<file path="config.mk">
export PLATFORM = asap7
export DESIGN_NAME = fetch_ctrl
export DESIGN_NICKNAME = d
export VERILOG_FILES = /design/src/rtl/fetch_pkg.sv /design/src/rtl/fetch_fifo.sv /design/src/rtl/fetch_ctrl.sv
export SDC_FILE = /design/constraint.sdc
export NUM_CORES = 1
export LEC_CHECK = 0
export BUFFER_PORTS_ARGS = -buffer_cell BUFx2_ASAP7_75t_R
export CAP_MARGIN = 30
export CELL_PAD_IN_SITES_DETAIL_PLACEMENT = 2
export CELL_PAD_IN_SITES_GLOBAL_PLACEMENT = 2
export CORE_MARGIN = 1
export CORE_UTILIZATION = 35
export CORNER = BC
export CTS_BUF_LIST = BUFx16f_ASAP7_75t_R
export CTS_CLUSTER_DIAMETER = 25
export DETAILED_ROUTE_END_ITERATION = 7
export MAX_ROUTING_LAYER = M5
export PLACE_DENSITY = 0.79
export SKIP_LAST_GASP = 1
export SYNTH_ARGS = -nofsm -noshare
export SYNTH_HDL_FRONTEND = slang
export SYNTH_SLANG_ARGS = --single-unit
</file>
<file path="constraint.sdc">
# times in ps, capacitances in fF
create_clock -name clk -period 300 [get_ports clk]
set_input_delay 60 -clock clk [delete_from_list [all_inputs] [get_ports clk]]
set_output_delay 60 -clock clk [all_outputs]
set_load 1 [all_outputs]
</file>
<file path="src/rtl/fetch_pkg.sv">
// Shared types and helpers for the instruction fetch controller.
package fetch_pkg;

  localparam int unsigned INSTR_W     = 32;
  localparam int unsigned INSTR_BYTES = 4;
  localparam int unsigned ADDR_W      = 10;

  // One fetch-queue entry: byte address plus the word read from the ROM.
  typedef struct packed {
    logic [ADDR_W-1:0]  pc;
    logic [INSTR_W-1:0] instr;
  } fetch_entry_t;

  // Clears the two low address bits so every fetch is word aligned.
  function automatic logic [ADDR_W-1:0] align4(input logic [ADDR_W-1:0] a);
    return a & ~ADDR_W'(3);
  endfunction

endpackage

</file>
<file path="src/rtl/fetch_fifo.sv">
// Fetch queue: synchronous FIFO of fetch entries with a single-cycle flush.
// The head entry is read straight from the storage registers.
module fetch_fifo
  import fetch_pkg::*;
#(
  parameter int unsigned DEPTH = 4
) (
  input  logic                     clk,
  input  logic                     rst_n,
  input  logic                     flush,
  input  logic                     push,
  input  fetch_entry_t             wdata,
  input  logic                     pop,
  output fetch_entry_t             head,
  output logic [$clog2(DEPTH):0]   count
);

  localparam int unsigned PTR_W = $clog2(DEPTH);
  localparam int unsigned CNT_W = PTR_W + 1;

  fetch_entry_t     mem [DEPTH];
  logic [PTR_W-1:0] wr_ptr;
  logic [PTR_W-1:0] rd_ptr;
  logic             push_ok;
  logic             pop_ok;

  // Guard against overflow/underflow even if the caller misbehaves.
  always_comb begin
    push_ok = push && (count != CNT_W'(DEPTH));
    pop_ok  = pop && (count != '0);
  end

  // Storage, pointers and occupancy; flush empties the queue in one edge.
  always_ff @(posedge clk or negedge rst_n) begin
    if (!rst_n) begin
      for (int i = 0; i < int'(DEPTH); i++) mem[i] <= '0;
      wr_ptr <= '0;
      rd_ptr <= '0;
      count  <= '0;
    end else if (flush) begin
      wr_ptr <= '0;
      rd_ptr <= '0;
      count  <= '0;
    end else begin
      if (push_ok) begin
        mem[wr_ptr] <= wdata;
        wr_ptr      <= wr_ptr + PTR_W'(1);
      end
      if (pop_ok) rd_ptr <= rd_ptr + PTR_W'(1);
      if (push_ok && !pop_ok)      count <= count + CNT_W'(1);
      else if (pop_ok && !push_ok) count <= count - CNT_W'(1);
    end
  end

  assign head = mem[rd_ptr];

endmodule

</file>
<file path="src/rtl/fetch_ctrl.sv">
// Instruction fetch controller: walks the PC through the ROM, queues each
// word and hands {pc, instr} to decode over valid/ready. Supports redirect
// and end-of-trace stop. Optional performance counters are enabled by
// defining FETCH_CTRL_PERF_EN.
module fetch_ctrl
  import fetch_pkg::*;
#(
  parameter int unsigned RESET_PC  = 0,
  parameter int unsigned TRACE_END = 48,
  parameter int unsigned FQ_DEPTH  = 4
) (
  input  logic               clk,
  input  logic               rst_n,
  output logic [ADDR_W-1:0]  rom_addr,
  input  logic [INSTR_W-1:0] rom_data,
  input  logic               redirect_valid,
  input  logic [ADDR_W-1:0]  redirect_pc,
  output logic               out_valid,
  output logic [INSTR_W-1:0] out_instr,
  output logic [ADDR_W-1:0]  out_pc,
  input  logic               out_ready,
  output logic               trace_done
`ifdef FETCH_CTRL_PERF_EN
  ,
  output logic [31:0]        perf_fetched,
  output logic [31:0]        perf_stall,
  output logic [15:0]        perf_redirects
`endif
);

  // One extra pc bit so a trace ending at the top of the ROM is representable.
  localparam int unsigned PC_W  = ADDR_W + 1;
  localparam int unsigned CNT_W = $clog2(FQ_DEPTH) + 1;
  localparam logic [PC_W-1:0] RESET_PC_V = PC_W'(RESET_PC);
  localparam logic [PC_W-1:0] END_PC     = PC_W'(TRACE_END);

  logic [PC_W-1:0]  pc;
  logic [CNT_W-1:0] count;
  logic             fetch_en_c;
  logic             pop_c;
  fetch_entry_t     push_entry;
  fetch_entry_t     head;

  // Fetch only below the trace end, into a queue not already full.
  always_comb begin
    fetch_en_c = (pc < END_PC) && (count < CNT_W'(FQ_DEPTH)) && !redirect_valid;
    pop_c      = out_valid && out_ready && !redirect_valid;
    push_entry = '{pc: pc[ADDR_W-1:0], instr: rom_data};
  end

  // PC register: redirect wins, otherwise advance one word per push.
  always_ff @(posedge clk or negedge rst_n) begin
    if (!rst_n)              pc <= RESET_PC_V;
    else if (redirect_valid) pc <= {1'b0, align4(redirect_pc)};
    else if (fetch_en_c)     pc <= pc + PC_W'(INSTR_BYTES);
  end

  fetch_fifo #(
    .DEPTH (FQ_DEPTH)
  ) u_fifo (
    .clk   (clk),
    .rst_n (rst_n),
    .flush (redirect_valid),
    .push  (fetch_en_c),
    .wdata (push_entry),
    .pop   (pop_c),
    .head  (head),
    .count (count)
  );

  // Decode-side outputs come straight from registered queue state.
  always_comb begin
    rom_addr   = pc[ADDR_W-1:0];
    out_valid  = (count != '0);
    out_pc     = head.pc;
    out_instr  = head.instr;
    trace_done = (pc >= END_PC) && (count == '0);
  end

`ifdef FETCH_CTRL_PERF_EN
  // Saturating event counters.
  always_ff @(posedge clk or negedge rst_n) begin
    if (!rst_n) begin
      perf_fetched   <= '0;
      perf_stall     <= '0;
      perf_redirects <= '0;
    end else begin
      if (fetch_en_c && (perf_fetched != '1))
        perf_fetched <= perf_fetched + 32'd1;
      if (out_valid && !out_ready && (perf_stall != '1))
        perf_stall <= perf_stall + 32'd1;
      if (redirect_valid && (perf_redirects != '1))
        perf_redirects <= perf_redirects + 16'd1;
    end
  end
`endif

endmodule

</file>
==> out/metrics.yaml, run 1 <==
core-area_um2: 383
avgSynthCellArea_um2: 0.142
ios: 100
n_fill_cell: 2314
ant_nets: 0
area_growth_pct: 14.7
rows: 72
grt-ovfl-total: 0
via_count: 8999
path_delay_family: "compound AO/OA/AOI/OAI gates"
layout_setup_ws_ps: -8.51
hold_viol: 0
crit_start: "u_fifo.rd_ptr[0]"
rsz0062_at_grt: "true"
cts_made_buffers: 17
synthXorXnorAreaFrac_pct: 0.588
first_global_vias: 8806
slew_violations: 0
synthAdderAreaFrac_pct: 0.150
wl_mm: 3.03
slowest_delay_ps: 53
final_cells: 1353
critPathBufInv: 2
comb_power_share_pct: 37.4
critPathRequiredTime_ps: 240
wirelength_m2_mm: 1.25
path_max_fanout: 56
final_area_um2: 156
seqPwrFrac_pct: 35.3
netlist_area_um2: 136
worstPathArrival_ps: 249
power_density_mw_per_mm2: 21600
worst_setup_path_start_kind: "flip-flop"
fin_nets: 1243
clockBufferDepth: 2
netlist_top_cells_count: "DFFASRHQNx1, INVx1, AO21x1"
power_w: 0.00337
synth_comb_area_leader: "compound AO/OA/AOI/OAI gates"
first_pass_iters: 4
cpMaxStageDelayCell: "DFFASRHQNx1"
vdd_drop_max_uv: 7210
synth.distinct_cells: 33
drc: 0
synth.most_common_cell: "DFFASRHQNx1"
placedCellCount: 1318
place_congestion: 0.563
postCtsSetupBuffers: 0
clockRootBuffer: "BUFx16f"
dpl.hpwl_mm: 1.93
die_x_um: 21.7
ys_dominant_reg_cell: "DFFASRHQNx1"
violations: "negative setup slack"
switching_power_w: 0.00105
crit_path_end_kind: "output pin"
hold_path.class: "in -> reg"
dpl_cell_area_um2: 149
wl_m3_mm: 1.55
worst_pin_slew_ps: 218
die_h_um: 21.7
wl_per_cell_um: 2.24
maxCapViolations: 0
path_clk_slew_ps: 11
post_drt_via_cell_ratio: 6.65
grt_start_max_net_pins: 113
grt_pass1_wl_mm: 4.72
yosys.area_share.simple_pct: 16.0
synthTopCellsByArea: "DFFASRHQNx1, AO21x1, NOR2x1"
async_flop_share_pct: 100
ys_seq_area_share_pct: 48.9
wl_m4_um: 156
hold_start: "redirect_pc[5]"
insertion_delay_ps: 48
period_needed_ps: 309
switching_share_pct: 31.3
hold_buffers: 0
synth-seq-cells: 176
synth_top_cell_area_share_pct: 48.9
ctsResizeCount: 0
setup_viol: 4
slew_headroom_pct: 31.7
synth_warnings: 1
clkPwrFrac_pct: 27.2
antenna_cells: 0
synth_compound_area_share_pct: 23.8
crit_type: "reg -> out"
io_buffers: 93
drive_above_1_share_pct: 33.7
grtUsageTotal_pct: 10.2
fin_worst_skew_ps: 4.89
p_leak_nw: 83.9
worstPathCellList: "BUFx24 -> OA211x2 -> AO21x1 -> BUFx2"
initial_core_util_pct: 35.6
fin_util_pct: 40.8
fin_crit_sh_pct: 103
synth.largest_area_cell: "DFFASRHQNx1"
cts_tree: "done"
dieArea_um2: 472
fmax_ghz: 3.24
cts_max_level: 4
internal_power_w: 0.00232
synthCells: 958
r2r_start: "pc[4]"
drt_iter0_drc: 153
cts_sinks: 176
status: "finished, violations left"
power groups by stage:
stage	clock, W	sequential (W)	combinational [W]
floorplan	0	0.00119	0.000967
global placement	0	0.00120	0.00124
detailed placement	0	0.00121	0.00126
CTS	0.000930	0.00119	0.00126
global route	0.000957	0.00120	0.00133
finish	0.000917	0.00119	0.00126
worst reg2reg max path, stage by stage (launching register included):
cell,delay [ps]
DFFASRHQNx1,58
OA211x2,46
AND4x2,38
BUFx6f,20
AO21x2,104
routing by layer:
layer  global-route usage, %  share of wire [%]
M2                      17.8                 41
M3                      16.5                 51
M4                      2.00                5.2
M5                      1.90                2.1
M6                         -                  0
M7                         -                  0
stage by stage:
stage / hold WS (ps) / TNS, ps / worst slack (ps)
after global placement: 39.8 / 0 / 39.7
after detailed placement: 39.9 / 0 / 39.2
after global routing: 22.5 / -14.7 / -8.53
after CTS: 18.8 / 0 / 4.89
final: 25.0 / -10.9 / -8.51
after floorplan: 38.0 / 0 / 70.9
worst paths after layout:
path | end | slack [ps] | cells past startpoint
max | out_instr[12] | -9 | 4
min | pc[5] | 25 | 2
max reg2reg | u_fifo.mem[17] | 17 | 4
min reg2reg | u_fifo.mem[120] | 40 | 1
max in group asynchronous | u_fifo.mem[34] | 184 | 2
min in group asynchronous | u_fifo.mem[137] | 27 | 1
flip-flops by register name, indices dropped and copies added (netlist names):
register,count
u_fifo.rd_ptr,2
u_fifo.count,3
u_fifo.mem,160
u_fifo.wr_ptr,2
pc,9
cell families after synthesis:
| family | after synthesis |
|---|---|
| compound gates | 320 |
| xor+xnor | 5 |
| fa+ha+maj | 1 |
| buf+inv | 209 |
| other cells | 2 |
| simple gates | 245 |
| flops | 176 |
layout by cell type, fill, tap and decap left out, drive strengths merged:
cell type	n
DFFASRHQN	176
TIEHI	176
AO21	152
INV	145
BUF	137
NOR2	93
OA21	79
OR2	68
NAND2	47
AOI21	43
OA211	42
AND2	14
AND3	10
AND4	7
XNOR2	5
TIELO	4
OR4	2
AND5	2
OR3	2
OAI21	2
AOI211	1
AO32	1
FA	1
final cells by class:
class | count | area [µm²] | area share (%)
Inverter | 130 | 5.69 | 3.64
Tap cell | 144 | 4.20 | 2.69
Timing Repair Buffer | 120 | 10.1 | 6.45
Clock inverter | 15 | 1.01 | 0.644
Tie cell | 180 | 7.87 | 5.04
Multi-Input combinational cell | 571 | 55.3 | 35.4
Clock buffer | 17 | 5.45 | 3.49
Sequential cell | 176 | 66.7 | 42.7
Power figures use the tool's default switching activity.
==> inputs of run 2 (changes only) <==
--- a/config.mk
+++ b/config.mk
@@ -9,6 +9,7 @@
 export CAP_MARGIN = 30
 export CELL_PAD_IN_SITES_DETAIL_PLACEMENT = 2
 export CELL_PAD_IN_SITES_GLOBAL_PLACEMENT = 2
+export CORE_ASPECT_RATIO = 1.25
 export CORE_MARGIN = 1
 export CORE_UTILIZATION = 35
 export CORNER = BC
==> out/metrics.yaml, run 2 (synthesis results as in run 1) <==
status: "finished, violations left"
violations: "negative setup slack"
worst_pin_slew_ps: 143  # -75.3 ps
insertion_delay_ps: 50  # +2 ps
cts_sinks: 176  # unchanged
layout_common_cells: "DFFASRHQNx1, TIEHIx1, INVx1"
fin_nets: 1242  # -0.080%
multiInputGateArea_um2: 55.3  # unchanged
vdd_drop_max_uv: 7600  # +5.4%
worstReg2RegEnd: "u_fifo.mem[26]"
period_needed_ps: 307  # -1.35 ps
slowest_delay_ps: 50  # -2 ps
ctsResizeCount: 0  # unchanged
r2r_cells: 4  # unchanged
grt_start_max_net_pins: 83  # -27%
largest_register_ffs: 160  # unchanged
cts_made_buffers: 17  # unchanged
worstPathCellList: "BUFx3 -> BUFx24 -> OA211x2 -> AO21x1 -> BUFx2"
worstPathArrival_ps: 247  # about the same
grt_pass1_wl_mm: 4.83  # +2.4%
drive_above_1_share_pct: 33.8  # about the same
wirelength_m2_mm: 1.26  # +0.32%
crit_cells: 5  # +1
wl_mm: 3.05  # +0.73%
die_h_um: 24.1  # +11%
worst_setup_path_start_kind: "flip-flop"
n_fill_cell: 2357  # +1.9%
final_area_um2: 157  # +0.50%
final-seq-area_um2: 66.7  # unchanged
ios: 100  # unchanged
top_regs: "u_fifo.mem (160), pc (9), u_fifo.count (3)"
top_layer_used: "M5"
largest-register: "u_fifo.mem"
post_drt_via_cell_ratio: 6.62  # -0.41%
area_growth_pct: 15.2
dieArea_um2: 473  # +0.11%
clockBufferDepth: 2  # unchanged
initial_core_util_pct: 35.4  # -0.17 points
r2r_start: "pc[4]"
r2r_slack_ps: 54  # +36 ps
crit_start: "u_fifo.rd_ptr[0]"
grt-ovfl-total: 0  # unchanged
drt_iter0_drc: 185  # +21%
critPathRequiredTime_ps: 240  # about the same
first_pass_iters: 3  # -1
hold_viol: 0  # unchanged
fmax_ghz: 3.26  # +0.44%
postCtsSetupBuffers: 0  # unchanged
clockRootBuffer: "BUFx16f"
cpMaxStageDelayCell: "DFFASRHQNx1"
rows: 81  # +13%
dpl.hpwl_mm: 1.94  # +0.66%
dpl_cell_area_um2: 151  # +0.81%
drc: 0  # unchanged
core-area_um2: 385  # +0.48%
wl_per_cell_um: 2.22  # -0.52%
setup_viol: 5  # +1
maxCapViolations: 0  # unchanged
wl_m3_mm: 1.59  # +2.3%
critical_path.endpoint: "out_instr[14]"
io_buffers: 93  # unchanged
fin_crit_sh_pct: 102  # -0.45 points
via_count: 9075  # +0.84%
fin_worst_skew_ps: 5.96  # +1.07 ps
power_density_mw_per_mm2: 21500  # -0.39%
antenna_cells: 0  # unchanged
rsz0062_at_grt: "true"
hold_buffers: 0  # unchanged
crit_path_end_kind: "output pin"
place_congestion: 0.565  # +0.44%
fin_hold_ws_ps: 17.8  # -7.22 ps
hold_path.class: "in -> async"
slew_violations: 0  # unchanged
layout_setup_ws_ps: -7.16  # +1.35 ps
cts_tree: "done"
path_max_fanout: 80  # +43%
grtUsageTotal_pct: 10.5  # +0.28 points
ant_nets: 0  # unchanged
critPathBufInv: 3  # +1
slew_headroom_pct: 55.2  # +24 points
cts_max_level: 4  # unchanged
path_clk_slew_ps: 10  # about the same
p_leak_nw: 84.2  # +0.45%
path_delay_family: "buffers and inverters"
fin_util_pct: 40.8  # about the same
first_global_vias: 9131  # +3.7%
die_x_um: 19.7  # -9.6%
wl_m4_um: 138  # -12%
crit_type: "reg -> out"
-- run 2: final cells by class --
type	instances	share of cell area (%)
tie	180	5.01
multi-input combinational	571	35.2
clock inverter	15	0.631
timing repair buffer	119	6.60
inverter	130	3.62
tap	162	3.01
sequential	176	42.5
clock buffer	17	3.47
-- run 2: where the power goes --
group | switching [W] | internal, W | total [W]
clock | 0.000384 | 0.000537 | 0.000921
combinational | 0.000545 | 0.000715 | 0.00126
sequential | 0.000129 | 0.00106 | 0.00119
-- run 2: worst min path at each step --
stage | slack [ps] | endpoint | startpoint
finish | 18 | u_fifo.mem[45] | rst_n
global route | 21 | u_fifo.mem[45] | rst_n
CTS | 19 | pc[5] | redirect_pc[5]
detailed placement | 40 | u_fifo.mem[38] | u_fifo.mem[38]
global placement | 40 | pc[10] | pc[10]
floorplan | 38 | pc[10] | pc[10]
-- run 2: per-layer routing --
metal	track usage, %	vias up
M1	-	3367
M2	18.3	5352
M3	17.2	298
M4	1.75	58
M5	1.92	0
M6	-	0
M7	-	-
-- run 2: per-stage QoR --
stage,total power (W),TNS [ps],setup slack (ps),std cells
after floorplan,0.00216,0,70.9,1136
after global placement,0.00246,0,57.4,1337
after detailed placement,0.00248,0,55.0,1337
after CTS,0.00340,0,15.2,1369
after global routing,0.00350,-13.0,-3.30,1370
final,0.00337,-25.1,-7.16,1370
-- run 2: worst reg2reg max path: stages (launching register included) --
cell         delay (ps)
DFFASRHQNx1          57
OA211x2              46
AND4x2               59
BUFx3                41
AO21x2               26
==> inputs of run 3 (changes only) <==
--- a/config.mk
+++ b/config.mk
@@ -7,18 +7,20 @@
 export LEC_CHECK = 0
 export BUFFER_PORTS_ARGS = -buffer_cell BUFx2_ASAP7_75t_R
 export CAP_MARGIN = 30
-export CELL_PAD_IN_SITES_DETAIL_PLACEMENT = 2
-export CELL_PAD_IN_SITES_GLOBAL_PLACEMENT = 2
+export CELL_PAD_IN_SITES_DETAIL_PLACEMENT = 1
+export CELL_PAD_IN_SITES_GLOBAL_PLACEMENT = 1
 export CORE_ASPECT_RATIO = 1.25
 export CORE_MARGIN = 1
-export CORE_UTILIZATION = 35
+export CORE_UTILIZATION = 49
 export CORNER = BC
 export CTS_BUF_LIST = BUFx16f_ASAP7_75t_R
 export CTS_CLUSTER_DIAMETER = 25
 export DETAILED_ROUTE_END_ITERATION = 7
 export MAX_ROUTING_LAYER = M5
-export PLACE_DENSITY = 0.79
+export PLACE_DENSITY = 0.9
 export SKIP_LAST_GASP = 1
 export SYNTH_ARGS = -nofsm -noshare
 export SYNTH_HDL_FRONTEND = slang
+export SYNTH_HIERARCHICAL = 1
+export SYNTH_MINIMUM_KEEP_SIZE = 0
 export SYNTH_SLANG_ARGS = --single-unit
==> out/metrics.yaml, run 3 <==
final_cells: 1435  # +4.7%
crit_type: "reg -> out"
hold_path.class: "in -> reg"
ys_dominant_reg_cell: "DFFASRHQNx1"
io_buffers: 95  # +2.2%
r2r_slack_ps: 26  # -28 ps
drc: 0  # unchanged
synth-seq-cells: 184  # +4.5%
wl_m3_mm: 1.74  # +9.8%
dieArea_um2: 366  # -23%
grtUsageTotal_pct: 13.9  # +3.4 points
antenna_cells: 0  # unchanged
synthTopCellsByArea: "DFFASRHQNx1, AO21x1, OA21x2"
fin_crit_sh_pct: 101  # -1.6 points
first_global_vias: 9707  # +6.3%
cts_made_buffers: 17  # unchanged
maxCapViolations: 0  # unchanged
core-area_um2: 289  # -25%
n_fill_cell: 2047  # -13%
ys_seq_area_share_pct: 48.5  # -0.40 points
clockRootBuffer: "BUFx16f"
path_max_fanout: 98  # +23%
grt_pass1_wl_mm: 5.05  # +4.5%
netlist_area_um2: 144  # +5.4%
first_pass_iters: 4  # +1
grt_start_max_net_pins: 99  # +19%
layout_common_cells: "DFFASRHQNx1, TIEHIx1, AO21x1"
period_needed_ps: 303  # -4.65 ps
worstPathArrival_ps: 243  # -5 ps
slew_headroom_pct: 58.8  # +3.5 points
layout_setup_ws_ps: -2.51  # +4.65 ps
synthCells: 1038  # +8.4%
die_h_um: 21.1  # -12%
crit_path_end_kind: "output pin"
async_flop_share_pct: 100  # unchanged
dpl.hpwl_mm: 2.08  # +7.0%
wl_m4_um: 300  # +120%
worst_setup_path_start_kind: "flip-flop"
synth_top_cell_area_share_pct: 48.5  # -0.40 points
vdd_drop_max_uv: 7860  # +3.3%
ios: 100  # unchanged
p_leak_nw: 85.3  # +1.3%
fin_util_pct: 57.3  # +16 points
fin_tns_setup_ps: -14.7  # +10.5 ps
power_density_mw_per_mm2: 16200  # -24%
drt_iter0_drc: 264  # +43%
die_x_um: 17.3  # -12%
clockBufferDepth: 2  # unchanged
largest-register: "u_fifo/mem"
worst_pin_slew_ps: 132  # -11.3 ps
setup_viol: 8  # +3
cts_max_level: 4  # unchanged
fin_worst_skew_ps: 5.54  # -0.414 ps
wl_mm: 3.23  # +6.1%
synth.distinct_cells: 34  # +3.0%
fin_nets: 1330  # +7.1%
synth_warnings: 33  # +32
fmax_ghz: 3.31  # +1.5%
via_count: 10100  # +12%
multiInputGateArea_um2: 59.1  # +6.9%
largest_register_ffs: 168  # +5.0%
critPathRequiredTime_ps: 240  # about the same
ant_nets: 0  # unchanged
path_clk_slew_ps: 12  # +2 ps
synth.most_common_cell: "DFFASRHQNx1"
final-seq-area_um2: 69.8  # +4.5%
grt-ovfl-total: 0  # unchanged
area_growth_pct: 15.1
place_congestion: 0.613  # +8.5%
hold_buffers: 0  # unchanged
fin_hold_ws_ps: 22.0  # +4.25 ps
rsz0062_at_grt: "true"
avgSynthCellArea_um2: 0.138  # -2.7%
placedCellCount: 1403  # +4.9%
top_regs: "u_fifo/mem (168), pc (9), u_fifo/count (3)"
status: "finished, violations left"
top_layer_used: "M5"
wirelength_m2_mm: 1.11  # -12%
power_w: 0.00268  # -20%
hold_viol: 0  # unchanged
synth.largest_area_cell: "DFFASRHQNx1"
netlist_top_cells_count: "DFFASRHQNx1, AO21x1, INVx1"
post_drt_via_cell_ratio: 7.07  # +6.8%
rows: 70  # -14%
wl_per_cell_um: 2.25  # +1.3%
slew_violations: 0  # unchanged
violations: "negative setup slack"
cts_tree: "done"
insertion_delay_ps: 48  # about the same
cts_sinks: 184  # +4.5%
drive_above_1_share_pct: 25.3  # -8.5 points
initial_core_util_pct: 49.8  # +14 points
run 3: changes by cell type in the layout (fill, tap and decap cells not counted), sizes merged, moves of 7 or more:
cell / previous run / this run
AND3: 10 / 50
TIEHI: 176 / 184
DFFASRHQN: 176 / 184
INV: 145 / 159
OR2: 68 / 1
NOR2: 93 / 44
NAND2: 47 / 87
BUF: 136 / 143
AO21: 152 / 174
OR3: 2 / 57
run 3: timing repair:
action	4_1_cts	5_1_grt
gates resized for setup	0	2
setup buffers	0	1
endpoints found under the setup margin	0	32
run 3: stage by stage:
stage / worst slack [ps] / cell area [µm²]
final: -2.51 / 165
after global routing: -3.51 / 165
after CTS: 10.5 / 165
after detailed placement: 39.3 / 158
after global placement: 44.2 / 158
after floorplan: 78.9 / 152
run 3: logic make-up after synthesis:
logic type | count (synthesis) | share of synthesized area (%)
other | 3 | 0.0913
AOI/OAI and AO/OA | 358 | 24.9
xor gates and xnor gates | 3 | 0.335
and+or+nand+nor | 254 | 15.8
buffers and inverters | 236 | 10.3
DFF | 184 | 48.5
run 3: critical path, cell delays in order (launching register included):
cell and delay, ps:
DFFASRHQNx1 59, BUFx24 35, NAND2x1 24, OA21x2 18, AO21x1 15, BUFx2 14
run 3: power by group:
part	switching, W	internal, W	total [W]
clock network	0.000394	0.000539	0.000933
logic	0.000317	0.000447	0.000764
registers	0.000112	0.000873	0.000985
total	0.000822	0.00186	0.00268
run 3: area by class of cell:
cell class | count | share of cell area (%)
sequential | 184 | 42.2
clock inverter | 13 | 0.617
multi-input combinational | 615 | 35.7
tap | 140 | 2.47
tie | 194 | 5.13
timing repair buffer | 126 | 6.69
clock buffer | 17 | 3.30
inverter | 146 | 3.88
run 3: final timing paths:
kind | cells after the start | startpoint | to
setup / recovery | 5 | u_fifo/rd_ptr[0] | out_instr[12]
hold / removal | 3 | redirect_pc[5] | pc[5]
setup reg to reg | 7 | pc[4] | u_fifo/mem[102]
hold reg to reg | 1 | pc[10] | pc[10]
max in group asynchronous | 2 | rst_n | u_fifo/mem[117]
min in group asynchronous | 1 | rst_n | u_fifo/mem[48]
run 3: layer usage:
layer,GRT usage [%],vias to the layer above
M3,23.5,618
M4,2.21,72
M5,2.49,0
M1,-,3706
M7,-,-
M2,23.5,5752
M6,-,0
